`src/rtl/fetch_sequencer.sv`:
```
// fetch_sequencer: control FSM for the LC-3b instruction fetch path.
// Walks PC->MAR, memory->MDR, MDR->IR, screens the opcode, hands the
// instruction to the execute controller and counts retirements.
// Memory waits are bounded; an illegal opcode or a memory timeout parks
// the FSM in HALT with an error code until reset_n.
module fetch_sequencer #(
    parameter int MEM_TIMEOUT = 16,
    parameter int CNT_W       = 16
) (
    input  logic             clk,
    input  logic             reset_n,
    input  logic             run,
    input  logic [3:0]       opcode,
    input  logic             mem_resp,
    input  logic             exec_done,
    output logic             load_pc,
    output logic             pcmux_sel,
    output logic             load_mar,
    output logic             marmux_sel,
    output logic             load_mdr,
    output logic             mdrmux_sel,
    output logic             mem_read,
    output logic             load_ir,
    output logic             exec_start,
    output logic             busy,
    output logic             halted,
    output logic [1:0]       err_code,
    output logic [CNT_W-1:0] instr_count
);

    localparam logic [2:0] S_IDLE   = 3'd0;
    localparam logic [2:0] S_FETCH1 = 3'd1;
    localparam logic [2:0] S_FETCH2 = 3'd2;
    localparam logic [2:0] S_FETCH3 = 3'd3;
    localparam logic [2:0] S_DECODE = 3'd4;
    localparam logic [2:0] S_EXEC   = 3'd5;
    localparam logic [2:0] S_HALT   = 3'd6;

    // The wait counter holds (FETCH2 cycle number - 1), so it never needs
    // to reach MEM_TIMEOUT itself.
    localparam int WAIT_W = (MEM_TIMEOUT < 2) ? 1 : $clog2(MEM_TIMEOUT);

    localparam logic [1:0] ERR_ILLEGAL = 2'b01;
    localparam logic [1:0] ERR_TIMEOUT = 2'b10;

    logic [2:0]        state_reg, state_next;
    logic [WAIT_W-1:0] wait_cnt_reg, wait_cnt_next;
    logic [1:0]        err_code_reg, err_code_next;
    logic [CNT_W-1:0]  instr_count_reg, instr_count_next;

    logic illegal_op;
    logic wait_last;

    // RTI (1000) and the reserved 1010/1011 encodings are not executable.
    assign illegal_op = (opcode == 4'b1000) || (opcode == 4'b1010) || (opcode == 4'b1011);
    assign wait_last  = (wait_cnt_reg == WAIT_W'(MEM_TIMEOUT - 1));

    // State, wait counter, error code and retire counter registers.
    always_ff @(posedge clk or negedge reset_n) begin
        if (!reset_n) begin
            state_reg       <= S_IDLE;
            wait_cnt_reg    <= '0;
            err_code_reg    <= 2'b00;
            instr_count_reg <= '0;
        end else begin
            state_reg       <= state_next;
            wait_cnt_reg    <= wait_cnt_next;
            err_code_reg    <= err_code_next;
            instr_count_reg <= instr_count_next;
        end
    end

    // Next-state logic; err_code only changes on the transition into HALT.
    always_comb begin
        state_next       = state_reg;
        wait_cnt_next    = wait_cnt_reg;
        err_code_next    = err_code_reg;
        instr_count_next = instr_count_reg;
        case (state_reg)
            S_IDLE: begin
                if (run) state_next = S_FETCH1;
            end
            S_FETCH1: begin
                state_next    = S_FETCH2;
                wait_cnt_next = '0;
            end
            S_FETCH2: begin
                if (mem_resp) begin
                    state_next = S_FETCH3;
                end else if (wait_last) begin
                    state_next    = S_HALT;
                    err_code_next = ERR_TIMEOUT;
                end else begin
                    wait_cnt_next = wait_cnt_reg + WAIT_W'(1);
                end
            end
            S_FETCH3: begin
                state_next = S_DECODE;
            end
            S_DECODE: begin
                if (illegal_op) begin
                    state_next    = S_HALT;
                    err_code_next = ERR_ILLEGAL;
                end else begin
                    state_next = S_EXEC;
                end
            end
            S_EXEC: begin
                if (exec_done) begin
                    instr_count_next = instr_count_reg + CNT_W'(1);
                    state_next       = run ? S_FETCH1 : S_IDLE;
                end
            end
            S_HALT: begin
                state_next = S_HALT;
            end
            default: begin
                state_next = S_IDLE;
            end
        endcase
    end

    // Moore decode of the control outputs from the registered state.
    // load_mdr and exec_start are qualified by their data inputs so MDR
    // only captures valid memory data and illegal opcodes never start.
    always_comb begin
        load_pc    = (state_reg == S_FETCH1);
        pcmux_sel  = (state_reg == S_FETCH1);
        load_mar   = (state_reg == S_FETCH1);
        marmux_sel = (state_reg == S_FETCH1);
        mem_read   = (state_reg == S_FETCH2);
        mdrmux_sel = (state_reg == S_FETCH2);
        load_mdr   = (state_reg == S_FETCH2) && mem_resp;
        load_ir    = (state_reg == S_FETCH3);
        exec_start = (state_reg == S_DECODE) && !illegal_op;
        busy       = (state_reg != S_IDLE) && (state_reg != S_HALT);
        halted     = (state_reg == S_HALT);
    end

    assign err_code    = err_code_reg;
    assign instr_count = instr_count_reg;

endmodule
```
`config.mk`:
```
export PLATFORM = ihp-sg13g2
export DESIGN_NAME = fetch_sequencer
export DESIGN_NICKNAME = d
export VERILOG_FILES = /design/src/rtl/fetch_sequencer.sv
export SDC_FILE = /design/constraint.sdc
export NUM_CORES = 1
export LEC_CHECK = 0
export BUFFER_PORTS_ARGS = -buffer_cell sg13g2_buf_2
export CAP_MARGIN = 20
export CORE_MARGIN = 24
export CORE_UTILIZATION = 25
export DETAILED_ROUTE_END_ITERATION = 10
export MAX_ROUTING_LAYER = Metal4
export SETUP_SLACK_MARGIN = 0.3
export SYNTH_ARGS = -nofsm -noshare
export SYNTH_HDL_FRONTEND = slang
export SYNTH_SLANG_ARGS = --single-unit
```
`constraint.sdc`:
```
create_clock -name clk -period 2.1 [get_ports clk]
set_input_delay 0.21 -clock clk [delete_from_list [all_inputs] [get_ports clk]]
set_output_delay 0.21 -clock clk [all_outputs]
set_load 0.01 [all_outputs]
```
==> results of run 1 <==
final cells by class:
class                   count  share of cell area
flip-flops and latches     25               0.462
multi-input cells          86               0.350
repair buffers             43               0.143
clock buffers               5              0.0274
inverters                   6              0.0123
clock inverters             3             0.00616
kinds of logic after synthesis:
| logic type | after synthesis | share of synthesized area |
|---|---|---|
| compound gates | 16 | 0.0735 |
| xor+xnor | 16 | 0.105 |
| buf+inv | 11 | 0.0310 |
| flops | 25 | 0.551 |
| mux | 2 | 0.0163 |
| simple gates | 52 | 0.223 |
worst reg2reg max path: stages (launching register included):
cell      delay [ps]
dfrbpq_1         190
buf_1            130
nand2b_1         140
nor3_1           320
nand4_1          190
a21oi_1          110
report_power, final:
group | internal [mW] | switching (mW)
Clock | 0.0924 | 0.107
Sequential | 0.625 | 0.00100
Combinational | 0.00770 | 0.0109
Total | 0.725 | 0.119
routing by layer:
layer / up-vias / track usage / routed length, um / part of all wire
Metal4: 0 / 0 / 12 / 0.0028
Metal1: 523 / - / - / -
Metal3: 4 / 0.0526 / 2100 / 0.48
Metal5: - / - / 0 / 0
Metal2: 403 / 0.0693 / 2230 / 0.51
through the flow:
stage           util  total power [mW]  hold WS, ps
4_1_cts        0.311             0.854          244
3_5_place_dp   0.300             0.653          281
3_3_place_gp   0.300             0.653          275
2_1_floorplan      -             0.639          286
6_report       0.311             0.844          249
5_1_grt        0.311             0.871          244
synth_stat cells:
library cell  number  share of area
nand2b_1           3          0.012
xnor2_1           12          0.078
and2_1             6          0.025
nand2b_2           1         0.0065
mux2_1             2          0.016
a21oi_1            8          0.033
and3_1             2          0.011
nor4_2             1         0.0098
inv_1              6          0.015
nand2_1           11          0.036
xor2_1             4          0.026
nand3_1            5          0.020
a21o_1             2          0.011
nor2b_1            3          0.012
and4_1             1         0.0065
or2_1              1         0.0041
nand3b_1           2          0.011
dfrbpq_1          25           0.55
or3_1              1         0.0057
a221oi_1           2          0.013
o21ai_1            4          0.016
nand4_1            6          0.029
nor2_1             5          0.016
nor3_1             4          0.016
buf_1              5          0.016
worst max path at each step:
stage	to	depth (start not counted)	from	slack, ps
after detailed placement	instr_count[9]$_DFFE_PN0P_	5	instr_count[0]$_DFFE_PN0P_	890
after global routing	load_mdr	5	state_reg[2]$_DFFE_PN0P_	690
after CTS	load_mdr	5	state_reg[2]$_DFFE_PN0P_	770
final	load_mdr	5	state_reg[2]$_DFFE_PN0P_	810
after global placement	instr_count[9]$_DFFE_PN0P_	5	instr_count[2]$_DFFE_PN0P_	910
after floorplan	instr_count[15]$_DFFE_PN0P_	4	instr_count[1]$_DFFE_PN0P_	980
==> flow_metrics.tcl, run 1 <==
set metrics [dict create \
    slew_viol_final 0 \
    dpl.hpwl_mm 3.45 \
    cts.path.max_buffers 2 \
    start_util 0.260 \
    first_global_vias 970 \
    drv_fanout 0 \
    fmax_mhz 774 \
    place_congestion 0.614 \
    placed_area_sq_um 2560 \
    final_area_sq_um 2650 \
    htree_levels 2 \
    drt_iter0_drc 39 \
    ys_seq_area_frac 0.551 \
    synthCells 122 \
    finalSetupViolCount 0 \
    synth.avg_cell_area_sq_um 18.2 \
    ys_warn_count 1 \
    crit_family "simple AND/OR/NAND/NOR gates" \
    ir_worst_vdd_v 0.00186 \
    root_buffer "buf_4" \
    rsz0062_at_grt "no" \
    areaGrowthSynthToFinish_pct 19.4 \
    ant_nets 0 \
    clock-sinks 25 \
    regToRegEndpoint "wait_cnt_reg[3]$_DFFE_PN0P_" \
    cts.clk_slew.worst_paths_ps 50 \
    slew-limit-headroom 0.852 \
    syn_area_sq_um 2220 \
    grt_pass1_wl_mm 6.58 \
    final_cell_mix "buf_2 (37), dfrbpq_1 (25), xnor2_1 (12)" \
    postCtsSetupRepairBufs 0 \
    setup.worst_path.start_class "register" \
    largest_reg_flops 16 \
    drc 0 \
    port-buffer-count 37 \
    critPathMaxFanout 8 \
    die_height_um 142 \
    power.density_nw_per_um2 318 \
    fillers 562 \
    ctsHoldBuffers 0 \
    antenna_found_initial 0 \
    wl_mm 4.34 \
    crit_slowest_cell "dfrbpq_1" \
    synth_nets 131 \
    path_class "reg -> out" \
    hp-class "in -> async" \
    tightest_slew_ps 371 \
    die_w_um 142 \
    worstPathArrival_ps 1080 \
    cp.required_ps 1890 \
    place_ws_ps 894 \
    path_buf_inv 2 \
    synth_seq_cells 25 \
    regArea_sq_um 1220 \
    dieArea_sq_um 20200 \
    multi_input_area_sq_um 927 \
    r2r_slack_ps 900 \
    clock_skew_ps 2.29 \
    tap_cells 0 \
    tns_ps 0 \
    drive_gt1_frac 0.262 \
    p_leak_nw 382 \
    vias_per_cell 5.54 \
    io_pins 38 \
    post-route-period-util 0.616 \
    clock_latency_ps 190 \
    route.vias.total 930 \
    rows 24 \
    grt_max_degree 9 \
    setup_ws_ps 807 \
    drv_cap 0 \
    ff2ff_path_depth 5 \
    core_area_sq_um 8530 \
    path_cells "buf_1, nand2b_1, nor2_1, and2_1, buf_2" \
    outcome "finished clean" \
    cp_slowest_stage_delay_ps 190 \
    num_antenna_cells 0 \
    r2r_start "state_reg[2]$_DFFE_PN0P_" \
    dp.cells 160 \
    numCtsBuffers 5 \
    cts-resized-gates 0 \
    hold_viol_final 0 \
    instances_no_fill 168 \
    endpoint_kind "output pin" \
    grt_usage 0.0417 \
    wire_per_inst_um 25.8 \
    fin_crit_ps 1290 \
    overflow 0 \
    final_common_cell "buf_2" \
    ys_types 25 \
    cts_tree "done" \
    fin_nets 176 \
    drt-pass1-iter-count 4 \
]
Note: power is estimated with default switching activity, not from simulation.
==> inputs of run 2 (changes only) <==
==> constraint.sdc (replaced) <==
create_clock -name clk -period 1.05 [get_ports clk]
set_input_delay 0.105 -clock clk [delete_from_list [all_inputs] [get_ports clk]]
set_output_delay 0.105 -clock clk [all_outputs]
set_load 0.01 [all_outputs]
==> flow_metrics.tcl, run 2 (synthesized netlist as in run 1, its figures left out) <==
set metrics [dict create \
    placed_area_sq_um 2680 \
    final_common_cell "buf_2" \
    overflow 0 \
    fmax_mhz 1010 \
    cts_tree "done" \
    wire_per_inst_um 23.3 \
    dieArea_sq_um 20200 \
    wl_mm 4.96 \
    port-buffer-count 37 \
    htree_levels 2 \
    ir_worst_vdd_v 0.00306 \
    finalSetupViolCount 0 \
    outcome "finished clean" \
    drt-pass1-iter-count 4 \
    fin_nets 221 \
    power.density_nw_per_um2 522 \
    clock_skew_ps 5.59 \
    route.vias.total 1076 \
    tns_ps 0 \
    num_antenna_cells 0 \
    endpoint_kind "output pin" \
    cts.clk_slew.worst_paths_ps 50 \
    antenna_found_initial 0 \
    start_util 0.260 \
    rsz0062_at_grt "yes" \
    post-route-period-util 0.947 \
    rows 24 \
    place_ws_ps 51.3 \
    cts.path.max_buffers 2 \
    hold_viol_final 0 \
    fillers 539 \
    cp.required_ps 940 \
    drt_iter0_drc 29 \
    p_leak_nw 353 \
    worstPathArrival_ps 890 \
    grt_max_degree 9 \
    slew-limit-headroom 0.910 \
    total_power_mw 1.69 \
    final_cell_mix "buf_2 (45), buf_1 (32), dfrbpq_1 (17)" \
    grt_pass1_wl_mm 7.70 \
    clock_latency_ps 200 \
    setup_ws_ps 55.3 \
    instances_no_fill 213 \
    multi_input_area_sq_um 994 \
    die_w_um 142 \
    drv_cap 0 \
    io_pins 38 \
    vias_per_cell 5.05 \
    slew_viol_final 0 \
    first_global_vias 1212 \
    path_class "reg -> out" \
    hold_ws_ps 142 \
    grt_usage 0.0483 \
    hp-class "in -> async" \
    root_buffer "buf_4" \
    clock-sinks 25 \
    critPathMaxFanout 4 \
    dp.cells 172 \
    final_area_sq_um 3240 \
    core_area_sq_um 8530 \
    areaGrowthSynthToFinish_pct 46.0 \
    drc 0 \
    regArea_sq_um 1240 \
    tap_cells 0 \
    fin_crit_ps 995 \
    largest_reg_flops 16 \
    drive_gt1_frac 0.408 \
    final_util 0.380 \
    ant_nets 0 \
    die_height_um 142 \
    dpl.hpwl_mm 3.59 \
    setup.worst_path.start_class "register" \
    drv_fanout 0 \
    place_congestion 0.659 \
    tightest_slew_ps 226 \
    numCtsBuffers 5 \
]
## run 2: changes by cell type in the layout (fill, tap and decap cells not counted), moves of 5 or more
cell | previous run | this run
buf_2 | 37 | 45
dfrbpq_1 | 25 | 17
nand2_2 | 0 | 5
nand2_1 | 11 | 6
buf_1 | 6 | 32
buf_8 | 0 | 9
dfrbpq_2 | 0 | 8
## run 2: area by class of cell
| type | count | area share |
|---|---|---|
| clock buffer | 5 | 0.0224 |
| clock inverter | 3 | 0.00504 |
| timing repair buffer | 88 | 0.272 |
| multi-input combinational | 86 | 0.307 |
| inverter | 6 | 0.0118 |
| sequential | 25 | 0.382 |
## run 2: power breakdown
| group | internal, mW | switching [mW] |
|---|---|---|
| sequential | 1.25 | 0.00203 |
| clock | 0.185 | 0.216 |
| combinational | 0.0159 | 0.0237 |
| total | 1.45 | 0.241 |
## run 2: what timing repair did
item,4_1_cts,5_1_grt
hold endpoints to repair,0,0
endpoints found under the setup margin,37,39
hold buffers,0,0
pin swaps,17,10
setup buffers,22,11
gates cloned,0,0
resized for setup,29,15
## run 2: critical path, cell delays in order, from the launching register on
cell,delay (ps)
dfrbpq_2,200
buf_2,80
buf_8,70
nor2_2,70
nand2_2,80
inv_4,40
buf_8,80
buf_8,70
## run 2: worst paths after layout
path	endpoint	depth (start not counted)	slack [ps]	from
setup / recovery	marmux_sel	7	60	state_reg[1]$_DFFE_PN0P_
hold / removal	state_reg[0]$_DFFE_PN0P_	1	140	reset_n
setup reg to reg	wait_cnt_reg[3]$_DFFE_PN0P_	7	60	state_reg[2]$_DFFE_PN0P_
hold reg to reg	instr_count[3]$_DFFE_PN0P_	1	280	instr_count[3]$_DFFE_PN0P_
max in group asynchronous	instr_count[14]$_DFFE_PN0P_	2	610	reset_n
min in group clk	state_reg[2]$_DFFE_PN0P_	3	170	exec_done
## run 2: routing by layer
layer,share of wire,routed length [um],up-vias,global-route usage
Metal5,0,0,-,-
Metal4,0.0068,34,0,0
Metal3,0.46,2270,7,0.0583
Metal2,0.54,2660,449,0.0836
Metal1,-,-,620,-
==> inputs of run 3 (changes only) <==
--- a/config.mk
+++ b/config.mk
@@ -5,6 +5,7 @@
 export SDC_FILE = /design/constraint.sdc
 export NUM_CORES = 1
 export LEC_CHECK = 0
+export ABC_AREA = 1
 export BUFFER_PORTS_ARGS = -buffer_cell sg13g2_buf_2
 export CAP_MARGIN = 20
 export CORE_MARGIN = 24
==> flow_metrics.tcl, run 3 <==
set metrics [dict create \
    largest_reg_flops 16 \
    final_cell_mix "buf_1 (44), buf_2 (40), dfrbpq_1 (19)" \
    overflow 0 \
    p_leak_nw 337 \
    hold_viol_final 0 \
    ir_worst_vdd_v 0.00752 \
    post-route-period-util 1.11 \
    synth_xor_area_frac 0.0833 \
    path_class "reg -> reg" \
    outcome "finished with violations" \
    synth_seq_cells 25 \
    setup_ws_ps -117 \
    dpl.hpwl_mm 3.75 \
    hold_depth 3 \
    clock_latency_ps 190 \
    worstPathArrival_ps 1250 \
    clock_skew_ps 3.82 \
    setup.worst_path.start_class "register" \
    fin_crit_ps 1170 \
    antenna_found_initial 0 \
    drt-pass1-iter-count 4 \
    rsz0062_at_grt "yes" \
    wl_mm 5.37 \
    final_common_cell "buf_1" \
    fin_nets 257 \
    first_global_vias 1237 \
    synth_compound_area_frac 0.0576 \
    rows 24 \
    synth_nets 151 \
    num_antenna_cells 0 \
    ff2ff_path_depth 9 \
    drv_cap 0 \
    areaGrowthSynthToFinish_pct 60.7 \
    ys_warn_count 1 \
    tightest_slew_ps 211 \
    tns_ps -508 \
    yosysTopAreaCell "dfrbpq_1" \
    syn_area_sq_um 2270 \
    synthFlopType "dfrbpq_1" \
    hold_ws_ps 143 \
    synth_comb_area_leader "simple AND/OR/NAND/NOR gates" \
    ys_seq_area_frac 0.540 \
    clock-sinks 25 \
    ant_nets 0 \
    drive_gt1_frac 0.478 \
    io_pins 38 \
    route.vias.total 1219 \
    slew_viol_final 0 \
    place_congestion 0.564 \
    tap_cells 0 \
    synth_common_cells "dfrbpq_1 (25), inv_1 (24), nor2_1 (18), xnor2_1 (12), nand2_1 (11)" \
    core_area_sq_um 8620 \
    ctsHoldBuffers 0 \
    htree_levels 2 \
    dieArea_sq_um 20500 \
    grt_usage 0.0500 \
    wire_per_inst_um 21.6 \
    drc 0 \
    die_w_um 143 \
    cp.required_ps 1130 \
    grt_pass1_wl_mm 8.09 \
    finalSetupViolCount 7 \
    power.density_nw_per_um2 1050 \
    ys_types 24 \
    slew-limit-headroom 0.916 \
    cts_tree "done" \
    synthCells 142 \
    start_util 0.263 \
    yosys.area.top_type_share 0.540 \
    synth.most_common_cell "dfrbpq_1" \
    numCtsBuffers 5 \
    root_buffer "buf_4" \
    vias_per_cell 4.90 \
    synth.avg_cell_area_sq_um 16.0 \
    synthMuxAreaShare 0 \
    synth_area_leaders "dfrbpq_1 (54%), xnor2_1 (7.7%), inv_1 (5.8%)" \
    die_height_um 143 \
    endpoint_kind "register" \
    hp-class "in -> reg" \
    synthSimpleGateAreaFrac 0.240 \
    fmax_mhz 857 \
    cts.path.max_buffers 2 \
    critPathMaxFanout 4 \
    cts.clk_slew.worst_paths_ps 50 \
    port-buffer-count 37 \
    place_ws_ps -131 \
    drt_iter0_drc 87 \
    violations "negative setup slack" \
    grt_max_degree 9 \
    drv_fanout 0 \
]
## run 3: metal layers
layer	routed length, um	vias up	part of all wire	track usage
Metal1	-	681	-	-
Metal2	3300	520	0.61	0.102
Metal3	1990	18	0.37	0.0486
Metal4	79	0	0.015	0
Metal5	0	-	0	-
## run 3: critical path, cell delays in order (launching register included)
cell      delay [ps]
dfrbpq_2         200
nand2_2           70
nor3_2            90
nand4_1          120
nor3_2           100
nand3_1           90
buf_4            100
nor3_2            90
nand3_1          100
xnor2_1          100
## run 3: kinds of logic (layout without fill, tap and decap cells)
kind of cell	after synthesis	count (layout)
xor gates and xnor gates	13	13
buffers and inverters	30	137
AOI/OAI and AO/OA	14	14
DFF	25	25
and+or+nand+nor	60	60
## run 3: path summary, 6_finish.rpt
kind / start / to / slack [ps]
setup / recovery: instr_count[1]$_DFFE_PN0P_ / instr_count[15]$_DFFE_PN0P_ / -120
min in group asynchronous: reset_n / instr_count[9]$_DFFE_PN0P_ / 150
hold reg to reg: instr_count[15]$_DFFE_PN0P_ / instr_count[15]$_DFFE_PN0P_ / 290
hold / removal: exec_done / state_reg[0]$_DFFE_PN0P_ / 140
setup reg to reg: instr_count[1]$_DFFE_PN0P_ / instr_count[15]$_DFFE_PN0P_ / -120
max in group asynchronous: reset_n / instr_count[13]$_DFFE_PN0P_ / 620
## run 3: timing repair
item,CTS,global route
resized for setup,41,21
setup endpoints to repair,36,39
setup buffers,22,13
pin swaps,16,14
## run 3: cell type report
class	instances	area, sq um
Inverter	26	178
Multi-Input combinational cell	87	996
Timing Repair Buffer	103	1140
Sequential cell	25	1240
Fill cell	542	4980
Clock buffer	5	72.6
Clock inverter	3	16.3
## run 3: power by group
| part | total (mW) | internal (mW) | switching (mW) |
|---|---|---|---|
| clock network | 0.399 | 0.185 | 0.214 |
| logic | 1.75 | 0.978 | 0.769 |
| registers | 1.67 | 1.58 | 0.0914 |
## run 3: metrics by stage
step / power (mW) / utilization / instances / cell area, sq um
2_1_floorplan: 2.23 / - / 142 / 2340
3_3_place_gp: 2.65 / 0.334 / 206 / 2880
3_5_place_dp: 2.66 / 0.334 / 206 / 2880
4_1_cts: 3.55 / 0.398 / 236 / 3430
5_1_grt: 4.04 / 0.422 / 249 / 3640
6_report: 3.82 / 0.422 / 249 / 3640
